--- config.mk ---
export PLATFORM = ihp-sg13g2
export DESIGN_NAME = imul_int_mul_iter
export DESIGN_NICKNAME = d
export VERILOG_FILES = /design/src/rtl/imul_pkg.sv /design/src/rtl/imul_int_mul_iter_dpath.sv /design/src/rtl/imul_int_mul_iter.sv
export SDC_FILE = /design/constraint.sdc
export NUM_CORES = 1
export LEC_CHECK = 0
export BUFFER_PORTS_ARGS = -buffer_cell sg13g2_buf_2
export CORE_MARGIN = 20
export CORE_UTILIZATION = 55
export DETAILED_ROUTE_END_ITERATION = 8
export GPL_ROUTABILITY_DRIVEN = 0
export PLACE_DENSITY = 0.77
export SLEW_MARGIN = 20
export SYNTH_ARGS = -nofsm -noshare
export SYNTH_HDL_FRONTEND = slang
export SYNTH_SLANG_ARGS = --single-unit
--- constraint.sdc ---
create_clock -name clk -period 3.85 [get_ports clk]
set_input_delay 0.5775 -clock clk [delete_from_list [all_inputs] [get_ports clk]]
set_output_delay 0.5775 -clock clk [all_outputs]
set_load 0.1 [all_outputs]
--- src/rtl/imul_pkg.sv ---
// Shared definitions for the iterative integer arithmetic units (multiplier, divider).
package imul_pkg;

    // Control FSM states shared by the iterative units
    typedef enum logic [1:0] {
        IDLE = 2'd0,
        CALC = 2'd1,
        DONE = 2'd2
    } state_e;

    // Widest operand the helper functions handle; callers truncate to their own width
    localparam int MAX_W = 128;

    // Result register next-value select
    localparam logic [1:0] RSEL_HOLD  = 2'd0;  // keep current value
    localparam logic [1:0] RSEL_CLEAR = 2'd1;  // start of a new operation
    localparam logic [1:0] RSEL_ACC   = 2'd2;  // conditional accumulate
    localparam logic [1:0] RSEL_LAST  = 2'd3;  // final accumulate plus sign fix-up

    // Two's-complement negation; truncating the result keeps it correct at any narrower width
    function automatic logic [MAX_W-1:0] negate(input logic [MAX_W-1:0] x);
        return ~x + MAX_W'(1);
    endfunction

    // Magnitude of a value whose sign is supplied separately (is_neg = signed mode & msb)
    function automatic logic [MAX_W-1:0] abs_val(input logic [MAX_W-1:0] x, input logic is_neg);
        return is_neg ? negate(x) : x;
    endfunction

endpackage

--- src/rtl/imul_int_mul_iter_dpath.sv ---
// Shift-add datapath: operand magnitudes, accumulator, iteration counter and sign fix-up.
module imul_int_mul_iter_dpath
    import imul_pkg::*;
#(
    parameter int NBITS = 32
) (
    input  logic                 clk,
    input  logic                 reset,
    input  logic                 i_load,
    input  logic                 i_calc,
    input  logic [1:0]           i_rsel,
    input  logic [NBITS-1:0]     i_a,
    input  logic [NBITS-1:0]     i_b,
    input  logic                 i_signed,
    output logic                 o_b_lsb,
    output logic                 o_b_next_zero,
    output logic                 o_cnt_last,
    output logic [2*NBITS-1:0]   o_result
);

    localparam int W2 = 2 * NBITS;
    localparam int CW = (NBITS > 1) ? $clog2(NBITS) : 1;

    logic [W2-1:0]    r_a;
    logic [NBITS-1:0] r_b;
    logic [W2-1:0]    r_result;
    logic [CW-1:0]    r_cnt;
    logic             r_neg;

    logic [NBITS-1:0] w_a_mag;
    logic [NBITS-1:0] w_b_mag;
    logic [W2-1:0]    w_sum;
    logic [W2-1:0]    w_sum_fix;

    // Operand magnitudes; the most negative value maps to 2^(NBITS-1), which still fits
    assign w_a_mag = NBITS'(abs_val(MAX_W'(i_a), i_signed & i_a[NBITS-1]));
    assign w_b_mag = NBITS'(abs_val(MAX_W'(i_b), i_signed & i_b[NBITS-1]));

    // Accumulate the shifted multiplicand when the current multiplier bit is set
    always_comb begin
        w_sum     = r_b[0] ? (r_result + r_a) : r_result;
        w_sum_fix = r_neg ? W2'(negate(MAX_W'(w_sum))) : w_sum;
    end

    // Operand shift registers, counter and product sign
    always_ff @(posedge clk or posedge reset) begin
        if (reset) begin
            r_a   <= '0;
            r_b   <= '0;
            r_cnt <= '0;
            r_neg <= 1'b0;
        end else if (i_load) begin
            r_a   <= W2'(w_a_mag);
            r_b   <= w_b_mag;
            r_cnt <= '0;
            r_neg <= i_signed & (i_a[NBITS-1] ^ i_b[NBITS-1]);
        end else if (i_calc) begin
            r_a   <= r_a << 1;
            r_b   <= r_b >> 1;
            r_cnt <= r_cnt + CW'(1);
        end
    end

    // Product accumulator, negated on the final iteration when the signs differed
    always_ff @(posedge clk or posedge reset) begin
        if (reset) begin
            r_result <= '0;
        end else begin
            case (i_rsel)
                RSEL_CLEAR: r_result <= '0;
                RSEL_ACC:   r_result <= w_sum;
                RSEL_LAST:  r_result <= w_sum_fix;
                default:    r_result <= r_result;
            endcase
        end
    end

    assign o_b_lsb       = r_b[0];
    assign o_b_next_zero = (r_b[NBITS-1:1] == '0);
    assign o_cnt_last    = (r_cnt == CW'(NBITS - 1));
    assign o_result      = r_result;

endmodule

--- src/rtl/imul_int_mul_iter.sv ---
// Iterative shift-add multiplier with val/rdy request and response streams.
module imul_int_mul_iter
    import imul_pkg::*;
#(
    parameter int NBITS      = 32,
    parameter int EARLY_EXIT = 1
) (
    input  logic                 clk,
    input  logic                 reset,
    input  logic                 istream_val,
    output logic                 istream_rdy,
    input  logic [NBITS-1:0]     istream_msg_a,
    input  logic [NBITS-1:0]     istream_msg_b,
    input  logic                 istream_msg_signed,
    output logic                 ostream_val,
    input  logic                 ostream_rdy,
    output logic [2*NBITS-1:0]   ostream_msg
);

    localparam logic EE = (EARLY_EXIT != 0);

    state_e     r_state;
    logic       r_istream_rdy;
    logic       r_ostream_val;

    logic       w_req_fire;
    logic       w_resp_fire;
    logic       w_exit;
    logic       w_calc;
    logic [1:0] w_rsel;
    logic       w_b_lsb;
    logic       w_b_next_zero;
    logic       w_cnt_last;

    assign w_req_fire  = istream_val & r_istream_rdy & (r_state == IDLE);
    assign w_resp_fire = r_ostream_val & ostream_rdy;
    assign w_calc      = (r_state == CALC);
    // Stop after the last bit, or as soon as the remaining multiplier bits are all zero
    assign w_exit      = w_cnt_last | (EE & w_b_next_zero);

    // Datapath result-register select
    always_comb begin
        w_rsel = RSEL_HOLD;
        if (w_req_fire)
            w_rsel = RSEL_CLEAR;
        else if (w_calc)
            w_rsel = w_exit ? RSEL_LAST : RSEL_ACC;
    end

    // Control FSM with registered handshake outputs
    always_ff @(posedge clk or posedge reset) begin
        if (reset) begin
            r_state       <= IDLE;
            r_istream_rdy <= 1'b0;
            r_ostream_val <= 1'b0;
        end else begin
            case (r_state)
                IDLE: begin
                    if (w_req_fire) begin
                        r_state       <= CALC;
                        r_istream_rdy <= 1'b0;
                    end else begin
                        r_istream_rdy <= 1'b1;
                    end
                end
                CALC: begin
                    if (w_exit) begin
                        r_state       <= DONE;
                        r_ostream_val <= 1'b1;
                    end
                end
                DONE: begin
                    // Ready rises only after the response leaves, so no same-cycle accept
                    if (w_resp_fire) begin
                        r_state       <= IDLE;
                        r_ostream_val <= 1'b0;
                        r_istream_rdy <= 1'b1;
                    end
                end
                default: begin
                    r_state       <= IDLE;
                    r_istream_rdy <= 1'b0;
                    r_ostream_val <= 1'b0;
                end
            endcase
        end
    end

    imul_int_mul_iter_dpath #(
        .NBITS (NBITS)
    ) u_dpath (
        .clk           (clk),
        .reset         (reset),
        .i_load        (w_req_fire),
        .i_calc        (w_calc),
        .i_rsel        (w_rsel),
        .i_a           (istream_msg_a),
        .i_b           (istream_msg_b),
        .i_signed      (istream_msg_signed),
        .o_b_lsb       (w_b_lsb),
        .o_b_next_zero (w_b_next_zero),
        .o_cnt_last    (w_cnt_last),
        .o_result      (ostream_msg)
    );

    assign istream_rdy = r_istream_rdy;
    assign ostream_val = r_ostream_val;

    // The multiplier LSB is consumed inside the datapath; kept visible for the line trace
    logic w_unused;
    assign w_unused = w_b_lsb;

endmodule

==> metrics, run 1 <==
remaining global-route overflow=0; #FFs+latches synth=170; ANT nets after route=0; period utilization=94.3%; num rows=63; DRC Markers=0; most area-consuming cells after synthesis=dfrbpq_1 26%, o21ai_1 9.3%, nand2_1 7.5%, xnor2_1 5.1%, xor2_1 4.5%; placed instance area=0.0319 sq mm; worst-skew pair later-pin latency=380 ps; max-slew headroom at the worst pin=84.9%; worst reg2reg setup slack=220 ps; Max Cap Viol=0; Setup WS pre-CTS=190 ps; yosys warns=1; WL per Instance=27.6 um; Yosys top cell by area=dfrbpq_1; Worst-Margin Slew=379 ps; largest net degree at the start of global routing=17; synthesized area per cell=12.4 sq um; Antenna Cells=0; Initial Utilization=56.0%; Mapped Area=0.0322 sq mm; Power Density=384 mW/mm^2; Int Pwr=7010 uW; Switching Fraction=45.5%; combinational power share=53.4%; top cell type's share of synthesized area=25.9%; DR WL Metal3=31.8 mm; Die Area=0.0795 sq mm; die width=282 um; CP endpoint=u_dpath.o_result[62]$_DFFE_PP0P_; Final Setup Violations=0; Die Y=282 um; maximum vdd drop=10.6 mV; vias per cell=6.87; status=finished with violations; Pre-antenna DRT Iters=4; hold-fix buffers at CTS=0; maximum single-stage delay on the critical path=340 ps; clock-pin transition on the worst setup and hold timing paths=30 ps; Slew Viols, Final=0; leakage=1.65 uW; final non-filler cell total=2690; WL Metal4=5.82 mm; via count of the first global-routing pass=17600; Syn Nets=2655; core area=0.0575 sq mm; number of antenna violations at the first check in global routing=0; post-route cell area=0.0335 sq mm; failing checks=max-fanout violations; Top Metal Used=Metal5; placed cells=2623; sequential area share after synthesis=25.9%; Setup crit start kind=register; worst-path fanout max=7; hold crit path type=register to register; worst r2r path cells=19; TritonCTS clock tree=built; Num CTS Buffers=49; 1st-iter DRT viols=1201; Flop pwr share=32.0%; Final nets=2751; Total Wirelength=74.2 mm; CP Capture Type=register; Metal2 WL=36.6 mm; part of the power in the clock network=14.6%; Mapped Cells=2586; min setup slack post-route=220 ps; fraction of layout cells with a size suffix above 1=8.29%; worst flop-to-flop path endpoint=u_dpath.o_result[62]$_DFFE_PP0P_; worst reg2reg startpoint=u_dpath.o_result[9]$_DFFE_PP0P_; Synth cell types=36; final hold vios=0; crit-path cells=xnor2_1, or3_1, nor4_1, a221oi_1, buf_1, nor4_2, or2_1, a221oi_1, mux2_1, xnor2_1, and4_1, and4_1, and4_1, nand4_1, buf_4, o21ai_1, xnor2_1, a21o_2, a21o_1; Final Skew=14.2 ps; first-pass GRT wire length=116 mm; max-fanout violation count=1; # clock sinks=170; Area Overhead vs Synth=4.21%; H-tree levels=5; worst path arrival time=3900 ps; I/O Buffers=134; CTS root buf=buf_8; Crit. Startpoint=u_dpath.o_result[9]$_DFFE_PP0P_; WP data required=4120 ps; Final Util=58.3%; DR vias=18500; Clock Path Buffers=3; GRT Resource Usage Total=11.9%; Net Sw Power=5850 uW; I/O pin cnt=135; Max Clk Rate=0.275 GHz; slowest stage cell, crit path=nor4_2; fin crit period=3630 ps; critical path type=register to register; DP Wirelength=60.2 mm; tap cells=0
## final cells by class
class / count / area, sq um
Clock buffer: 49 / 1500
Clock inverter: 10 / 54.4
Fill cell: 3259 / 24000
Inverter: 102 / 557
Multi-Input combinational cell: 1985 / 20100
Sequential cell: 170 / 8330
Timing Repair Buffer: 374 / 2980
## metrics by stage
step	hold slack (ps)	power, uW	setup TNS [ps]
4_1_cts	300	12800	0
3_3_place_gp	281	10600	0
3_5_place_dp	291	10800	0
2_1_floorplan	270	9680	0
6_report	297	12900	0
5_1_grt	316	13600	-7.55
## registers in the layout (all words and copies together) (netlist names)
register / count
u_dpath.o_result: 64
u_dpath.r_a: 64
u_dpath.r_b: 32
u_dpath.r_cnt: 5
r_state: 2
istream_rdy: 1
ostream_val: 1
u_dpath.r_neg: 1
## routing by layer
layer | track usage (%) | up-vias
Metal1 | - | 9099
Metal2 | 30.3 | 8502
Metal3 | 18.0 | 888
Metal4 | 0.767 | 4
Metal5 | 0 | -
## power groups by stage
stage / Clock [uW] / Combinational [uW] / Sequential [uW]
3_3_place_gp: 0 / 6560 / 4090
5_1_grt: 1960 / 7460 / 4200
4_1_cts: 1880 / 6770 / 4110
3_5_place_dp: 0 / 6720 / 4120
6_report: 1870 / 6870 / 4120
2_1_floorplan: 0 / 5050 / 4640
## placed cells by master (no fill, tap or decap), types with 2 or more instances in the layout
master	count
nand2_1	332
o21ai_1	329
buf_1	233
nor2_1	192
dfrbpq_1	170
buf_2	139
nand3_1	128
a21oi_1	125
xnor2_1	114
inv_1	111
xor2_1	100
and2_1	85
nor3_1	74
a221oi_1	57
mux2_1	54
a21o_1	52
or2_1	45
a22oi_1	39
nor4_1	35
nand2b_1	34
buf_8	33
nand4_1	32
or3_1	26
nor2b_1	26
and3_1	24
nand3b_1	19
and4_1	18
nor4_2	16
buf_16	16
or4_1	13
nor3_2	9
nor2_2	3
nand2_2	3
buf_4	2
## how the worst min path moves through the flow
stage / cells past startpoint / start / slack, ps / to
2_1_floorplan: 1 / u_dpath.r_cnt[1]$_DFFE_PP0P_ / 270 / u_dpath.r_cnt[1]$_DFFE_PP0P_
3_3_place_gp: 1 / u_dpath.r_cnt[1]$_DFFE_PP0P_ / 280 / u_dpath.r_cnt[1]$_DFFE_PP0P_
3_5_place_dp: 2 / u_dpath.o_result[53]$_DFFE_PP0P_ / 290 / u_dpath.o_result[53]$_DFFE_PP0P_
4_1_cts: 2 / u_dpath.o_result[53]$_DFFE_PP0P_ / 300 / u_dpath.o_result[53]$_DFFE_PP0P_
5_1_grt: 2 / u_dpath.o_result[53]$_DFFE_PP0P_ / 320 / u_dpath.o_result[53]$_DFFE_PP0P_
6_report: 2 / u_dpath.o_result[53]$_DFFE_PP0P_ / 300 / u_dpath.o_result[53]$_DFFE_PP0P_
## repair_timing
item / CTS / global route
endpoints found under the setup margin: 0 / 5
setup buffers: 0 / 8
gates resized for setup: 0 / 1
## synth_stat cells
cell type  count
a221oi_1      57
nor4_2        15
nand3b_1      19
mux2_1        54
nand4_1       32
xnor2_1      114
buf_2         66
buf_16         3
or3_1         26
buf_1        197
buf_8         13
a21o_1        52
nor3_1        74
xor2_1       100
a21oi_1      125
nor2_2         3
nor2_1       192
and4_1        18
o21ai_1      329
inv_1        101
nor4_1        36
nor3_2         9
dfrbpq_1     170
or2_1         45
and3_1        24
nand2_1      332
or4_1         13
nand2_2        3
inv_2          1
a21o_2         1
and2_1        85
nor2b_1       26
nand2b_1      34
a22oi_1       39
buf_4         50
nand3_1      128
## worst max-delay path, delay by kind of cell, from the launching register on
| kind | cells | cell delay [ps] |
|---|---|---|
| buffers and inverters | 2 | 290 |
| and+or+nand+nor | 8 | 1730 |
| muxes | 1 | 170 |
| DFF | 1 | 270 |
| xor gates and xnor gates | 3 | 440 |
| AOI/OAI and AO/OA | 5 | 620 |
## cell families (layout without fill, tap and decap cells)
group	Yosys count	in the layout	share of synthesized area [%]
AO/OA/AOI/OAI	603	603	18.8
flip-flops	170	170	25.9
AND/OR/NAND/NOR	1114	1114	31.0
multiplexers	54	54	3.04
buffers and inverters	431	535	11.7
XOR/XNOR	214	214	9.65
(Power assumes the default switching activity.)
==> inputs of run 2 (changes only) <==
--- a/config.mk
+++ b/config.mk
@@ -6,11 +6,12 @@
 export NUM_CORES = 1
 export LEC_CHECK = 0
 export BUFFER_PORTS_ARGS = -buffer_cell sg13g2_buf_2
+export CORE_ASPECT_RATIO = 0.75
 export CORE_MARGIN = 20
-export CORE_UTILIZATION = 55
+export CORE_UTILIZATION = 51
 export DETAILED_ROUTE_END_ITERATION = 8
 export GPL_ROUTABILITY_DRIVEN = 0
-export PLACE_DENSITY = 0.77
+export PLACE_DENSITY = 0.72
 export SLEW_MARGIN = 20
 export SYNTH_ARGS = -nofsm -noshare
 export SYNTH_HDL_FRONTEND = slang
==> metrics, run 2 (synthesized netlist as in run 1, its figures left out) <==
Max Clk Rate=0.274 GHz; Multi-input gate area=0.0201 sq mm; 1st-iter DRT viols=1310; clock-pin transition on the worst setup and hold timing paths=20 ps; max-slew headroom at the worst pin=81.6%; fillers=3479; worst-skew pair later-pin latency=300 ps; WP data required=4030 ps; Worst-Margin Slew=460 ps; ANT nets after route=0; critical path type=register to register; TritonCTS clock tree=built; DP Wirelength=61.7 mm; final hold vios=0; via count of the first global-routing pass=18000; Num CTS Buffers=49; failing checks=max-fanout violations; Final nets=2769; GRT Resource Usage Total=11.7%; I/O pin cnt=135; status=finished with violations; worst-path fanout max=6; fraction of layout cells with a size suffix above 1=8.79%; max-fanout violation count=1; largest net degree at the start of global routing=17; Total Wirelength=77.2 mm; RSZ-0062 raised after global routing=no; hold crit path type=register to register; Antenna Cells=0; most frequent cells in the layout=332 x nand2_1, 329 x o21ai_1, 243 x buf_1; CTS root buf=buf_16; number of antenna violations at the first check in global routing=0; H-tree levels=5; fin crit period=3650 ps; DR vias=18500; Final Skew=6.10 ps; Initial Utilization=52.5%; maximum single-stage delay on the critical path=290 ps; Setup TNS=0 ps; DRC Markers=0; die width=330 um; Pre-antenna DRT Iters=5; maximum vdd drop=10.5 mV; leakage=1.86 uW; first-pass GRT wire length=120 mm; Clock Path Buffers=3; vias per cell=6.84; WL per Instance=28.5 um; tap cells=0; CP Capture Type=register; Area Overhead vs Synth=7.09%; Final Setup Violations=0; worst path arrival time=3830 ps; Power Density=399 mW/mm^2; num rows=56; Setup crit start kind=register; I/O Buffers=134; Die Y=258 um; most common cell after layout, fill and taps aside=nand2_1; Slew Viols, Final=0; # clock sinks=170; Max Cap Viol=0; period utilization=94.8%; Final Power=13700 uW; register area=0.00833 sq mm; core area=0.0613 sq mm; remaining global-route overflow=0; crit-path cells=buf_2, a22oi_1, or4_1, nand4_1, buf_1, a221oi_1, nand3_1, o21ai_1, mux2_1, xor2_1, and4_1, and4_1, and4_2, nand4_1, buf_2, o21ai_1, xnor2_1, a21o_2, a21o_1; Die Area=0.0850 sq mm; slowest stage cell, crit path=a221oi_1
[run 2: path summary, 6_finish.rpt]
kind / from / endpoint / slack [ps] / depth (start not counted)
worst max register to register: u_dpath.o_result[21]$_DFFE_PP0P_ / u_dpath.o_result[62]$_DFFE_PP0P_ / 200 / 19
max in group asynchronous: reset / u_dpath.o_result[15]$_DFFE_PP0P_ / 2250 / 6
min in group asynchronous: reset / ostream_val$_DFFE_PP0P_ / 620 / 2
worst max-delay path: u_dpath.o_result[21]$_DFFE_PP0P_ / u_dpath.o_result[62]$_DFFE_PP0P_ / 200 / 19
worst min-delay path: u_dpath.r_a[55]$_DFFE_PP0P_ / u_dpath.r_a[55]$_DFFE_PP0P_ / 290 / 2
worst min register to register: u_dpath.r_a[55]$_DFFE_PP0P_ / u_dpath.r_a[55]$_DFFE_PP0P_ / 290 / 2
[run 2: what timing repair did]
action                     4_1_cts  5_1_grt
setup buffers                    0       25
resized for setup                0       11
setup endpoints to repair        0       17
hold buffers                     0        0
[run 2: stage by stage]
stage | instance area (sq um) | hold WS [ps] | setup WS (ps) | instances | utilization [%]
after floorplan | 32200 | 270 | 175 | 2586 | -
after global placement | 31900 | 278 | 193 | 2624 | 52.1
after detailed placement | 31900 | 282 | 61.8 | 2624 | 52.1
after CTS | 34200 | 288 | 41.5 | 2683 | 55.8
after global routing | 34500 | 316 | 7.96 | 2708 | 56.2
final | 34500 | 285 | 202 | 2708 | 56.2
[run 2: final cells by class]
cell class	count	area share, %
Multi-Input combinational cell	1985	58.5
Timing Repair Buffer	392	9.16
Clock inverter	10	0.158
Clock buffer	49	6.45
Inverter	102	1.62
Sequential cell	170	24.2
[run 2: per-layer routing]
metal   GRT usage (%)  up-vias  wire length [um]  share of wire (%)
Metal5              0        -               206               0.27
Metal2           25.8     8650             35000                 45
Metal4          0.147       19              3440                4.4
Metal1              -     9130                 -                  -
Metal3           21.3      715             38600                 50
[run 2: power breakdown]
part / internal (uW) / total, uW / switching, uW
Clock: 1850 / 2590 / 742
Sequential: 3450 / 4130 / 684
Combinational: 2380 / 7020 / 4640
[run 2: worst max-delay path, delay by kind of cell (launching register included)]
kind / cells / cell delay (ps)
buffers and inverters: 3 / 430
xor gates and xnor gates: 2 / 250
muxes: 1 / 220
and+or+nand+nor: 7 / 1310
DFF: 1 / 240
AOI/OAI and AO/OA: 6 / 1080
==> inputs of run 3 (changes only) <==
--- a/config.mk
+++ b/config.mk
@@ -5,13 +5,14 @@
 export SDC_FILE = /design/constraint.sdc
 export NUM_CORES = 1
 export LEC_CHECK = 0
+export ABC_AREA = 1
 export BUFFER_PORTS_ARGS = -buffer_cell sg13g2_buf_2
 export CORE_ASPECT_RATIO = 0.75
 export CORE_MARGIN = 20
-export CORE_UTILIZATION = 51
+export CORE_UTILIZATION = 56
 export DETAILED_ROUTE_END_ITERATION = 8
 export GPL_ROUTABILITY_DRIVEN = 0
-export PLACE_DENSITY = 0.72
+export PLACE_DENSITY = 0.8
 export SLEW_MARGIN = 20
 export SYNTH_ARGS = -nofsm -noshare
 export SYNTH_HDL_FRONTEND = slang
==> metrics, run 3 <==
DRC Markers=0; Mapped Cells=2165; GRT Resource Usage Total=11.3%; I/O pin cnt=135; final hold vios=0; Final nets=2617; number of antenna violations at the first check in global routing=0; maximum vdd drop=11.0 mV; Max Clk Rate=0.232 GHz; Max Cap Viol=0; worst r2r path cells=56; Initial Utilization=57.6%; Syn Nets=2234; via count of the first global-routing pass=14400; worst reg2reg startpoint=u_dpath.o_result[1]$_DFFE_PP0P_; Synth top cells by count=455 x nand2_1, 293 x inv_1, 289 x o21ai_1, 282 x nor2_1, 170 x dfrbpq_1; CP Capture Type=register; failing checks=max-fanout violations, negative setup slack; Die Y=222 um; tap cells=0; Final Setup Violations=11; RSZ-0062 raised after global routing=yes; hold path depth=2; Final Skew=7.98 ps; Primary FF master, synth=dfrbpq_1; ANT nets after route=0; most frequent cells in the layout=437 x nand2_1, 300 x inv_1, 289 x o21ai_1; die width=283 um; Setup WS pre-CTS=-100 ps; register area=0.00834 sq mm; Worst-Margin Slew=499 ps; core area=0.0432 sq mm; vias per cell=5.89; largest net degree at the start of global routing=17; first-pass GRT wire length=87.0 mm; most area-consuming cells after synthesis=dfrbpq_1 34%, nand2_1 13%, o21ai_1 11%, nor2_1 8.2%, inv_1 6.4%; HP Start=ostream_val$_DFFE_PP0P_; Metal3 Use GR=18.4%; TritonCTS clock tree=built; post-route cell area=0.0291 sq mm; Slew Viols, Final=0; most common cell in the netlist=nand2_1; period utilization=112%; CTS root buf=buf_8; hold-fix buffers at CTS=0; Multi-input gate area=0.0143 sq mm; WL per Instance=21.9 um; top cell type's share of synthesized area=33.5%; max-slew headroom at the worst pin=80.1%; Num CTS Buffers=49; worst-skew pair later-pin latency=380 ps; Die Area=0.0630 sq mm; Total Wirelength=56.0 mm; fin crit period=4310 ps; hold crit path type=register to register; yosys warns=1; Crit path depth=56; min setup slack post-route=-458 ps; Pre-antenna DRT Iters=5; max-fanout violation count=1; GRT Max-Usage Layer=Metal2; Area Overhead vs Synth=17.2%; most common cell after layout, fill and taps aside=nand2_1; sequential area share after synthesis=33.5%; WP buf/inv=42; Mapped Area=0.0249 sq mm; worst reg2reg setup slack=-460 ps; fraction of layout cells with a size suffix above 1=11.2%; DP Wirelength=43.9 mm; Metal4 Track Usage GR=0.259%; DR vias=15000; slowest stage cell, crit path=dfrbpq_2; worst-path fanout max=3; Min-Delay Endpoint=ostream_val$_DFFE_PP0P_; num rows=47; Clock Path Buffers=3; 1st-iter DRT viols=739; placed instance area=0.0268 sq mm; leakage=1.03 uW; Power Density=433 mW/mm^2; maximum single-stage delay on the critical path=200 ps; fillers=2301; remaining global-route overflow=0; WP data required=4100 ps; Setup crit start kind=register; status=finished with violations; #FFs+latches synth=170; Metal2 Use GR=27.8%; clock-pin transition on the worst setup and hold timing paths=30 ps; critical path type=register to register; Synth cell types=33; CP dominant cell by count=buf_1; worst path arrival time=4560 ps; delay-heaviest family, CP=buffers and inverters; I/O Buffers=134; synthesized area per cell=11.5 sq um; worst flop-to-flop path endpoint=u_dpath.o_result[8]$_DFFE_PP0P_; Yosys top cell by area=dfrbpq_1; H-tree levels=5; Antenna Cells=0; # clock sinks=170
## run 3: worst max path at each step
stage,startpoint,end,slack (ps)
after CTS,u_dpath.o_result[0]$_DFFE_PP0P_,u_dpath.o_result[62]$_DFFE_PP0P_,-20
after global placement,u_dpath.o_result[1]$_DFFE_PP0P_,u_dpath.o_result[63]$_DFFE_PP0P_,40
after global routing,u_dpath.o_result[1]$_DFFE_PP0P_,u_dpath.o_result[8]$_DFFE_PP0P_,-770
final,u_dpath.o_result[1]$_DFFE_PP0P_,u_dpath.o_result[8]$_DFFE_PP0P_,-460
after detailed placement,u_dpath.o_result[0]$_DFFE_PP0P_,u_dpath.o_result[63]$_DFFE_PP0P_,-100
after floorplan,u_dpath.o_result[0]$_DFFE_PP0P_,u_dpath.o_result[63]$_DFFE_PP0P_,-250
## run 3: cell type report
cell class,instances,share of cell area (%)
clock inverter,10,0.187
inverter,296,5.58
timing repair buffer,417,11.4
sequential,170,28.6
clock buffer,49,5.16
multi-input combinational,1614,49.0
## run 3: cells by family (layout without fill, tap and decap cells)
family          Yosys count  count (layout)  share of synthesized area [%]
compound gates          453             453                           16.9
xor+xnor                 91              91                           5.31
buf+inv                 381             772                           9.70
simple gates           1070            1070                           34.6
flops                   170             170                           33.5
## run 3: repair_timing
item                                    CTS  global route
setup buffers                            34            58
pin swaps                                18            28
endpoints found under the setup margin    8            28
gates resized for setup                   7            44
## run 3: routing by layer
layer   share of wire (%)  routed length, um
Metal2                 51              28800
Metal3                 44              24600
Metal4                4.6               2600
Metal5               0.14                 79
## run 3: power by group
| group | internal (uW) | total, uW | switching [uW] |
|---|---|---|---|
| clock | 1240 | 1850 | 610 |
| sequential | 3630 | 4110 | 480 |
| combinational | 2110 | 6630 | 4530 |
| total | 6980 | 12600 | 5620 |
## run 3: through the flow
step	hold WS, ps	TNS (ps)	cells	util, %	total power, uW
finish	300	-1410	2556	67.5	12600
global route	314	-7090	2556	67.5	13400
CTS	301	-45.8	2507	66.3	12400
detailed placement	293	-648	2414	62.0	10500
global placement	277	0	2414	62.0	10300
floorplan	265	-1860	2165	-	9000
## run 3: worst register-to-register path: cells and delay by family, from the launching register on
kind | cells | stage delay (ps)
flops | 1 | 200
buf+inv | 42 | 2950
simple gates | 12 | 850
compound gates | 2 | 150
